### config.mk
export PLATFORM = asap7
export DESIGN_NAME = rb_dump_reader
export DESIGN_NICKNAME = d
export VERILOG_FILES = /design/src/rtl/dbg_pkg.sv /design/src/rtl/word_byte_serializer.sv /design/src/rtl/rb_dump_reader.sv
export SDC_FILE = /design/constraint.sdc
export NUM_CORES = 1
export LEC_CHECK = 0
export BUFFER_PORTS_ARGS = -buffer_cell BUFx4_ASAP7_75t_R
export CELL_PAD_IN_SITES_DETAIL_PLACEMENT = 2
export CELL_PAD_IN_SITES_GLOBAL_PLACEMENT = 2
export CORE_MARGIN = 0.75
export CORE_UTILIZATION = 40
export CORNER = TC
export DETAILED_ROUTE_END_ITERATION = 10
export MAX_ROUTING_LAYER = M5
export PLACE_DENSITY_LB_ADDON = 0.1
export SYNTH_ARGS = -nofsm -noshare
export SYNTH_HDL_FRONTEND = slang
export SYNTH_SLANG_ARGS = --single-unit
### constraint.sdc
# times in ps, capacitances in fF
create_clock -name i_clock -period 670 [get_ports i_clock]
set_input_delay 134 -clock i_clock [delete_from_list [all_inputs] [get_ports i_clock]]
set_output_delay 134 -clock i_clock [all_outputs]
set_load 2 [all_outputs]
### src/rtl/dbg_pkg.sv
// rtl/dbg_pkg.sv - shared FSM state codes and byte-packing constants for the register-bank dump reader
package dbg_pkg;

   localparam logic [2:0] IDLE = 3'd0;
   localparam logic [2:0] REQ  = 3'd1;
   localparam logic [2:0] CAPT = 3'd2;
   localparam logic [2:0] SEND = 3'd3;
   localparam logic [2:0] CHK  = 3'd4;
   localparam logic [2:0] DONE = 3'd5;

   localparam int NB_BYTE        = 8;
   localparam int NB_DATA_DFLT   = 32;
   localparam int BYTES_PER_WORD = NB_DATA_DFLT / NB_BYTE;

   function automatic int bytes_per_word(input int nb_data, input int nb_byte);
      return nb_data / nb_byte;
   endfunction

endpackage

### src/rtl/word_byte_serializer.sv
// rtl/word_byte_serializer.sv - loads one register word and hands it out LSB byte first over valid/ready
module word_byte_serializer #(
   parameter int NB_DATA = 32,
   parameter int NB_BYTE = 8
) (
   input  logic               i_clock,
   input  logic               i_reset_n,
   input  logic               i_load,
   input  logic [NB_DATA-1:0] i_data,
   input  logic               i_ready,
   output logic [NB_BYTE-1:0] o_byte,
   output logic               o_valid,
   output logic               o_accept,
   output logic               o_last_byte
);
   import dbg_pkg::*;

   localparam int BPW    = bytes_per_word(NB_DATA, NB_BYTE);
   localparam int NB_CNT = $clog2(BPW + 1);

   logic [NB_DATA-1:0] shift_q, shift_d;
   logic [NB_CNT-1:0]  cnt_q, cnt_d;
   logic               valid_q, valid_d;

   assign o_byte      = shift_q[NB_BYTE-1:0];
   assign o_valid     = valid_q;
   assign o_accept    = valid_q && i_ready;
   assign o_last_byte = (cnt_q == NB_CNT'(BPW - 1));

   // valid drops only after the final byte of the word has been taken
   always_comb begin
      shift_d = shift_q;
      cnt_d   = cnt_q;
      valid_d = valid_q;
      if (i_load) begin
         shift_d = i_data;
         cnt_d   = '0;
         valid_d = 1'b1;
      end else if (o_accept) begin
         shift_d = shift_q >> NB_BYTE;
         cnt_d   = cnt_q + NB_CNT'(1);
         if (o_last_byte) begin
            valid_d = 1'b0;
         end
      end
   end

   always_ff @(posedge i_clock or negedge i_reset_n) begin
      if (!i_reset_n) begin
         shift_q <= '0;
         cnt_q   <= '0;
         valid_q <= 1'b0;
      end else begin
         shift_q <= shift_d;
         cnt_q   <= cnt_d;
         valid_q <= valid_d;
      end
   end

endmodule

### src/rtl/rb_dump_reader.sv
// rtl/rb_dump_reader.sv - walks the register bank debug port and streams every word to UART TX (RB_DUMP_CHECKSUM_EN adds a trailing XOR byte)
module rb_dump_reader #(
   parameter int NB_DATA  = 32,
   parameter int NB_REG   = 5,
   parameter int NUM_REGS = 32,
   parameter int NB_BYTE  = 8
) (
   input  logic               i_clock,
   input  logic               i_reset_n,
   input  logic               i_start,
   output logic               o_rb_read_enable,
   output logic [NB_REG-1:0]  o_rb_read_address,
   input  logic [NB_DATA-1:0] i_rb_data,
   output logic [NB_BYTE-1:0] o_byte,
   output logic               o_byte_valid,
   input  logic               i_byte_ready,
   output logic               o_busy,
   output logic               o_done
);
   import dbg_pkg::*;

   logic [2:0]         state_q, state_d;
   logic [NB_REG-1:0]  index_q, index_d;
   logic               ser_load;
   logic               ser_valid;
   logic               ser_accept;
   logic               ser_last;
   logic [NB_BYTE-1:0] ser_byte;
   logic               word_done;
`ifdef RB_DUMP_CHECKSUM_EN
   logic [NB_BYTE-1:0] chk_q, chk_d;
`endif

   word_byte_serializer #(
      .NB_DATA (NB_DATA),
      .NB_BYTE (NB_BYTE)
   ) u_ser (
      .i_clock     (i_clock),
      .i_reset_n   (i_reset_n),
      .i_load      (ser_load),
      .i_data      (i_rb_data),
      .i_ready     (i_byte_ready),
      .o_byte      (ser_byte),
      .o_valid     (ser_valid),
      .o_accept    (ser_accept),
      .o_last_byte (ser_last)
   );

   assign word_done = ser_accept && ser_last;

   // index only advances on the way back to REQ, so it never wraps past NUM_REGS-1
   always_comb begin
      state_d  = state_q;
      index_d  = index_q;
      ser_load = 1'b0;
      case (state_q)
         IDLE: begin
            if (i_start) begin
               state_d = REQ;
               index_d = '0;
            end
         end
         REQ: begin
            state_d = CAPT;
         end
         CAPT: begin
            ser_load = 1'b1;
            state_d  = SEND;
         end
         SEND: begin
            if (word_done) begin
               if (index_q != NB_REG'(NUM_REGS - 1)) begin
                  index_d = index_q + NB_REG'(1);
                  state_d = REQ;
               end else begin
`ifdef RB_DUMP_CHECKSUM_EN
                  state_d = CHK;
`else
                  state_d = DONE;
`endif
               end
            end
         end
`ifdef RB_DUMP_CHECKSUM_EN
         CHK: begin
            if (i_byte_ready) begin
               state_d = DONE;
            end
         end
`endif
         DONE: begin
            state_d = IDLE;
         end
         default: begin
            state_d = IDLE;
         end
      endcase
   end

`ifdef RB_DUMP_CHECKSUM_EN
   always_comb begin
      chk_d = chk_q;
      if (state_q == IDLE && i_start) begin
         chk_d = '0;
      end else if (ser_accept) begin
         chk_d = chk_q ^ ser_byte;
      end
   end
`endif

   // byte lane is forced to zero whenever nothing is being offered
   always_comb begin
      o_byte_valid = ser_valid;
      o_byte       = ser_valid ? ser_byte : '0;
`ifdef RB_DUMP_CHECKSUM_EN
      if (state_q == CHK) begin
         o_byte_valid = 1'b1;
         o_byte       = chk_q;
      end
`endif
   end

   assign o_rb_read_enable  = (state_q == REQ);
   assign o_rb_read_address = index_q;
   assign o_busy            = (state_q != IDLE);
   assign o_done            = (state_q == DONE);

   always_ff @(posedge i_clock or negedge i_reset_n) begin
      if (!i_reset_n) begin
         state_q <= IDLE;
         index_q <= '0;
      end else begin
         state_q <= state_d;
         index_q <= index_d;
      end
   end

`ifdef RB_DUMP_CHECKSUM_EN
   always_ff @(posedge i_clock or negedge i_reset_n) begin
      if (!i_reset_n) begin
         chk_q <= '0;
      end else begin
         chk_q <= chk_d;
      end
   end
`endif

endmodule

== After elaboration in Yosys (flattened, before gate mapping) ==
Cells that the tools add are included.

* Add/subtract/negate cells: 2
* $mul: 0
* Divide/modulo/power cells: 0
* Order comparisons: 0
* Eq/ne operators: 9
* Shift operators: 0
* Mux-type cells: 17
* Bitwise logic cells: 0
* Reductions and logical operators: 10

{| class="wikitable"
|+ Operators by type and width
! kind !! number
|-
| two-way mux 32 bit || 2
|-
| two-way mux 3 bit || 5
|-
| two-way mux 5 bit || 3
|-
| case mux 3 bit (4 select lines) || 1
|-
| case mux 5 bit (2 select lines) || 1
|-
| equality test 3 x 2 -> 1 bit, second input constant || 3
|-
| two-way mux 8 bit || 1
|-
| != test 2 bit, second input constant || 3
|-
| nonzero test 2 bit || 3
|-
| adder 5 x 1 -> 5 bit, second input constant || 1
|-
| != test 5 bit, second input constant || 1
|-
| two-way mux 1 bit || 4
|-
| AND reduction 2 bit || 2
|-
| AND reduction 4 bit || 1
|-
| adder 3 x 1 -> 3 bit, second input constant || 1
|-
| equality test 3 x 1 -> 1 bit, second input constant || 1
|-
| equality test 3 bit, second input constant || 1
|-
| logical NOT 3 bit || 1
|-
| nonzero test 3 bit || 1
|-
| logical AND 1 bit || 2
|}

* Register bits after elaboration: 44
* Bits in latches: 0
* RAM bits: 0
* Bits in read-only memories: 0
* Input port bits: 36
* Output and inout bits: 17
* Memories kept: 0

== Logic depth before layout (Yosys ltp) ==
* Word-level depth: 4
* Depth in mapped cells: 6

== Modules after synthesis ==
Synthesis repeated with hierarchy kept, for this count alone.

* Cell total of the unflattened synthesis: 252
* Area, all modules: 37.281 sq um

{| class="wikitable"
|+ Modules (own cells, without submodules)
! module !! instances !! cells an instance !! area an instance (sq um) !! seq. area each (sq um)
|-
| word_byte_serializer || 1 || 194 || 29.670 || 13.647
|-
| rb_dump_reader || 1 || 58 || 7.611 || 3.033
|}

== Least setup slack after synthesis ==
OpenSTA, ideal clock, no wires.

* Kind: input -> register
* Start point: input i_byte_ready
* End point: register index_q[0] (netlist: o_rb_read_address[0])
* Library setup time: 8.4 ps
* Data arrival time: 289.8 ps
* Slack: 371.8 ps
* Stages on the path: 5
* Cells stage by stage: BUFx6f -> INVx3 -> OR5x1 -> OR5x1 -> AO21x2

* Longest elaborated chain between the ends: 4

{| class="wikitable"
|+ Ends and longest elaborated chain
! item !! line !! source
|-
| from (decl) || rb_dump_reader.sv:16 || <nowiki>input logic i_byte_ready,</nowiki>
|-
| logical AND 1 bit || word_byte_serializer.sv:27 || <nowiki>assign o_accept = valid_q && i_ready;</nowiki>
|-
| logical AND 1 bit || rb_dump_reader.sv:49 || <nowiki>assign word_done = ser_accept && ser_last;</nowiki>
|-
| != test 2 bit (no source line) || n/a ||
|-
| AND reduction 4 bit (no source line) || n/a ||
|-
| to (signal assigned) || rb_dump_reader.sv:134 || <nowiki>index_q <= index_d;</nowiki>
|-
| to (decl) || rb_dump_reader.sv:23 || <nowiki>logic [NB_REG-1:0] index_q, index_d;</nowiki>
|}

No other way between the ends.
A chain may end at the register's enable or synchronous reset.

== Final worst setup path ==
* Start point: register u_ser.valid_q (netlist: u_ser.o_valid)
* End point: output o_byte_valid

{| class="wikitable"
|+ RTL lines
! item !! line !! source
|-
| from (decl) || word_byte_serializer.sv:23 || <nowiki>logic valid_q, valid_d;</nowiki>
|-
| from (signal assigned) || word_byte_serializer.sv:56 || <nowiki>valid_q <= valid_d;</nowiki>
|-
| to (decl) || rb_dump_reader.sv:15 || <nowiki>output logic o_byte_valid,</nowiki>
|}

No word-level cell between the ends.

==> results.json <==
{
  "first_global_vias": 2544,
  "worst-setup-path-type": "register to output pin",
  "slew-limit-headroom_pct": 50.48,
  "cp_data_required_time_ps": 536,
  "power_per_cell_area_nw_per_um2": 9185,
  "critical-path-slowest-cell": "INVx1_ASAP7_75t_R",
  "max_freq_mhz": 2300,
  "wirelength_microns": 714,
  "place_inst": 379,
  "critPathMaxStageDelay_ps": 81,
  "route.detailed.wl_per_inst_microns": 1.850,
  "peakVddDrop_uv": 1945,
  "dieWidth_microns": 10.84,
  "finalNonFillerCells": 386,
  "cp_data_arrival_time_ps": 301,
  "remaining_global_route_overflow": 0,
  "placement.io_buffers": 52,
  "timing.final.setup_violations": 0,
  "first_pass_grt_wire_length_microns": 1212,
  "postSynthCellCount": 232,
  "synth-seq-area-share_pct": 47.81,
  "yosysUniqueCellTypes": 29,
  "core.rowCount": 34,
  "cts_sinks": 44,
  "postLayoutCellArea_sq_um": 43.43,
  "finalSetupTns_ps": 0,
  "cpLargestDelayFamily": "buffers and inverters",
  "status": "complete, no violations",
  "startpoint_of_the_lowest_slack_hold_path": "o_rb_read_address[4]",
  "ys_top_cells_by_area": "DFFASRHQNx1_ASAP7_75t_R 48%, AO21x1_ASAP7_75t_R 9.0%, AOI211x1_ASAP7_75t_R 8.0%",
  "final_nets": 354,
  "core_region_area_sq_um": 85.26,
  "routedLengthm2_microns": 312,
  "htree_num_levels": 2,
  "synth.largest_area_cell": "DFFASRHQNx1_ASAP7_75t_R",
  "critical_path.reg2reg.endpoint": "u_ser.shift_q[19]",
  "timing.hold.worst.class": "register to register",
  "setup_fix_bufs_post_cts": 0,
  "route.m4.wl_microns": 43,
  "cts_made_buffers": 5,
  "number_of_vias_in_the_routed_layout": 2488,
  "report.final.hold_viol_count": 0,
  "period_needed_ps": 434.8,
  "cts.path.max_buffers": 2,
  "gpl.final_weighted_congestion": 0.6235,
  "grt_max_degree": 50,
  "yosys_register_bits": 44,
  "die_area_sq_um": 117.5,
  "placedInstanceArea_sq_um": 42.72,
  "postSynthAreaPerCell_sq_um": 0.1504,
  "clock_tree_from_tritoncts": "built",
  "drtIter0Drc": 47,
  "boundaryPins": 53,
  "insertedDiodeCount": 0,
  "syn_area_sq_um": 34.89,
  "cp_max_fo": 20,
  "worst_slew_pin_slew_ps": 158.5,
  "crit_path_cell_trace": "BUFx3 -> INVx1 -> BUFx4",
  "rsz0062_at_grt": "false",
  "initial_core_util_pct": 40.92,
  "clkLatencyLatePin_ps": 56,
  "netlist.area_leader.share_pct": 47.81,
  "timing.final.crit_share_pct": 64.90,
  "yosysWarningCount": 1,
  "count_of_nets_left_with_antenna_violations_after_detail_routing": 0,
  "regToRegSetupSlack_ps": 261,
  "final.setup_skew_ps": 4.535,
  "area_growth_syn_to_layout_pct": 24.49,
  "max_transition_viols_final": 0,
  "hold-path-cell-count": 1,
  "fraction_of_final_layout_cells_with_drive_strength_greater_than_1_pct": 26.10,
  "die_y_microns": 10.84,
  "max_cap_viol_count": 0,
  "ff2ff_path_depth": 6,
  "total_leakage_power_nw": 28.14,
  "timing.critical_path.to_type": "output pin",
  "setup.worst_path.start_class": "register",
  "drtPass1Iterations": 3,
  "timing.critical_path.buf_inv": 3,
  "viasPerCell": 6.446,
  "cts_resized": 0,
  "gr-usage-all-layers_pct": 10.03,
  "post_cts_hold_buffer_count": 0,
  "cts.reportedPaths.clkPinSlew_ps": 37,
  "detailroute.wirelength.m3_microns": 339,
  "place_hpwl_microns": 508,
  "drc": 0,
  "hold-path-endpoint": "o_rb_read_address[4]",
  "cts_root_buffer": "BUFx2_ASAP7_75t_R",
  "post-route-util_pct": 50.94,
  "worst_r2r_startpoint": "u_ser.o_valid"
}
sequential cells by signal (all words and copies together) (netlist names):
register	cells
u_ser.shift_q	32
state_q	3
u_ser.cnt_q	3
o_rb_read_address	5
u_ser.o_valid	1
layer usage:
| layer | share of wire, % | track usage [%] | vias to the layer above |
|---|---|---|---|
| M1 | - | - | 954 |
| M2 | 44 | 18.34 | 1384 |
| M3 | 47 | 15.08 | 122 |
| M4 | 6.0 | 2.141 | 28 |
| M5 | 2.7 | 2.159 | 0 |
| M6 | 0 | - | 0 |
| M7 | 0 | - | - |
cells in the final DEF, fill, tap and decap left out, types with 4 or more instances in the layout:
cell / netlist / final
BUFx4_ASAP7_75t_R: 0 / 52
DFFASRHQNx1_ASAP7_75t_R: 44 / 44
TIEHIx1_ASAP7_75t_R: 1 / 44
AO21x1_ASAP7_75t_R: 36 / 36
AND3x1_ASAP7_75t_R: 29 / 29
INVx1_ASAP7_75t_R: 18 / 18
AOI211x1_ASAP7_75t_R: 16 / 16
NOR2x1_ASAP7_75t_R: 15 / 15
OAI21x1_ASAP7_75t_R: 9 / 9
OA211x2_ASAP7_75t_R: 8 / 8
OR4x1_ASAP7_75t_R: 5 / 5
BUFx2_ASAP7_75t_R: 12 / 5
OR3x1_ASAP7_75t_R: 4 / 4
OR5x1_ASAP7_75t_R: 4 / 4
worst max path at each step:
stage / startpoint / endpoint / slack (ps) / cells after the start
after floorplan: i_byte_ready / o_rb_read_address[0] / 372 / 5
after global placement: u_ser.o_valid / u_ser.shift_q[20] / 277 / 6
after detailed placement: u_ser.o_valid / u_ser.shift_q[19] / 266 / 6
after CTS: u_ser.o_valid / o_byte_valid / 234 / 3
after global routing: u_ser.o_valid / o_byte_valid / 217 / 3
final: u_ser.o_valid / o_byte_valid / 235 / 3
cell usage after synthesis:
library cell	count
NAND2x1_ASAP7_75t_R	3
BUFx4f_ASAP7_75t_R	2
AND2x2_ASAP7_75t_R	3
AND3x1_ASAP7_75t_R	29
OR2x2_ASAP7_75t_R	2
NOR2x1_ASAP7_75t_R	15
AO21x1_ASAP7_75t_R	36
NAND3x1_ASAP7_75t_R	1
OR4x1_ASAP7_75t_R	5
OA31x2_ASAP7_75t_R	2
DFFASRHQNx1_ASAP7_75t_R	44
AOI211x1_ASAP7_75t_R	16
AOI21x1_ASAP7_75t_R	1
AO21x2_ASAP7_75t_R	1
INVx2_ASAP7_75t_R	1
INVx3_ASAP7_75t_R	1
OA21x2_ASAP7_75t_R	2
AND4x1_ASAP7_75t_R	3
AND5x1_ASAP7_75t_R	3
OAI21x1_ASAP7_75t_R	9
OR5x1_ASAP7_75t_R	4
BUFx2_ASAP7_75t_R	12
OA211x2_ASAP7_75t_R	8
INVx1_ASAP7_75t_R	18
TIEHIx1_ASAP7_75t_R	1
XOR2x2_ASAP7_75t_R	1
BUFx3_ASAP7_75t_R	4
BUFx6f_ASAP7_75t_R	1
OR3x1_ASAP7_75t_R	4
cell families (layout without fill, tap and decap cells):
group | Yosys count | count (layout) | share of synthesized area, %
AOI/OAI and AO/OA | 75 | 75 | 25.20
xor gates and xnor gates | 1 | 1 | 0.4597
buffers and inverters | 39 | 82 | 7.229
DFF | 44 | 44 | 47.81
other | 1 | 44 | 0.1254
and+or+nand+nor | 72 | 72 | 19.18
layout make-up:
| type | count | area, sq um |
|---|---|---|
| fill | 574 | 41.83 |
| sequential | 44 | 16.68 |
| multi-input combinational | 148 | 15.64 |
| timing repair buffer | 55 | 5.570 |
| tap | 68 | 1.983 |
| tie | 44 | 1.925 |
| inverter | 20 | 0.9185 |
| clock buffer | 7 | 0.7144 |
worst reg2reg max path: stages, from the launching register on:
cell and delay [ps]:
DFFASRHQNx1_ASAP7_75t_R 61, BUFx3_ASAP7_75t_R 47, INVx1_ASAP7_75t_R 78, NAND2x1_ASAP7_75t_R 87, BUFx3_ASAP7_75t_R 60, OA211x2_ASAP7_75t_R 44
AO21x1_ASAP7_75t_R 17
stage by stage:
| step | worst slack, ps | hold WS (ps) | power (mW) |
|---|---|---|---|
| final | 235.2 | 65.83 | 0.3990 |
| after global routing | 217.1 | 66.82 | 0.4161 |
| after CTS | 233.7 | 65.35 | 0.4014 |
| after detailed placement | 265.6 | 67.53 | 0.3612 |
| after global placement | 277.4 | 66.70 | 0.3574 |
| after floorplan | 371.8 | 62.13 | 0.3193 |
where the power goes:
part	total, mW	leakage (nW)	internal (mW)	switching (mW)
registers	0.163	7.68	0.129	0.0338
clock network	0.0420	0.819	0.0176	0.0244
logic	0.194	19.6	0.105	0.0893
total	0.399	28.1	0.251	0.147
No activity file was read; power rests on OpenSTA's default activity.
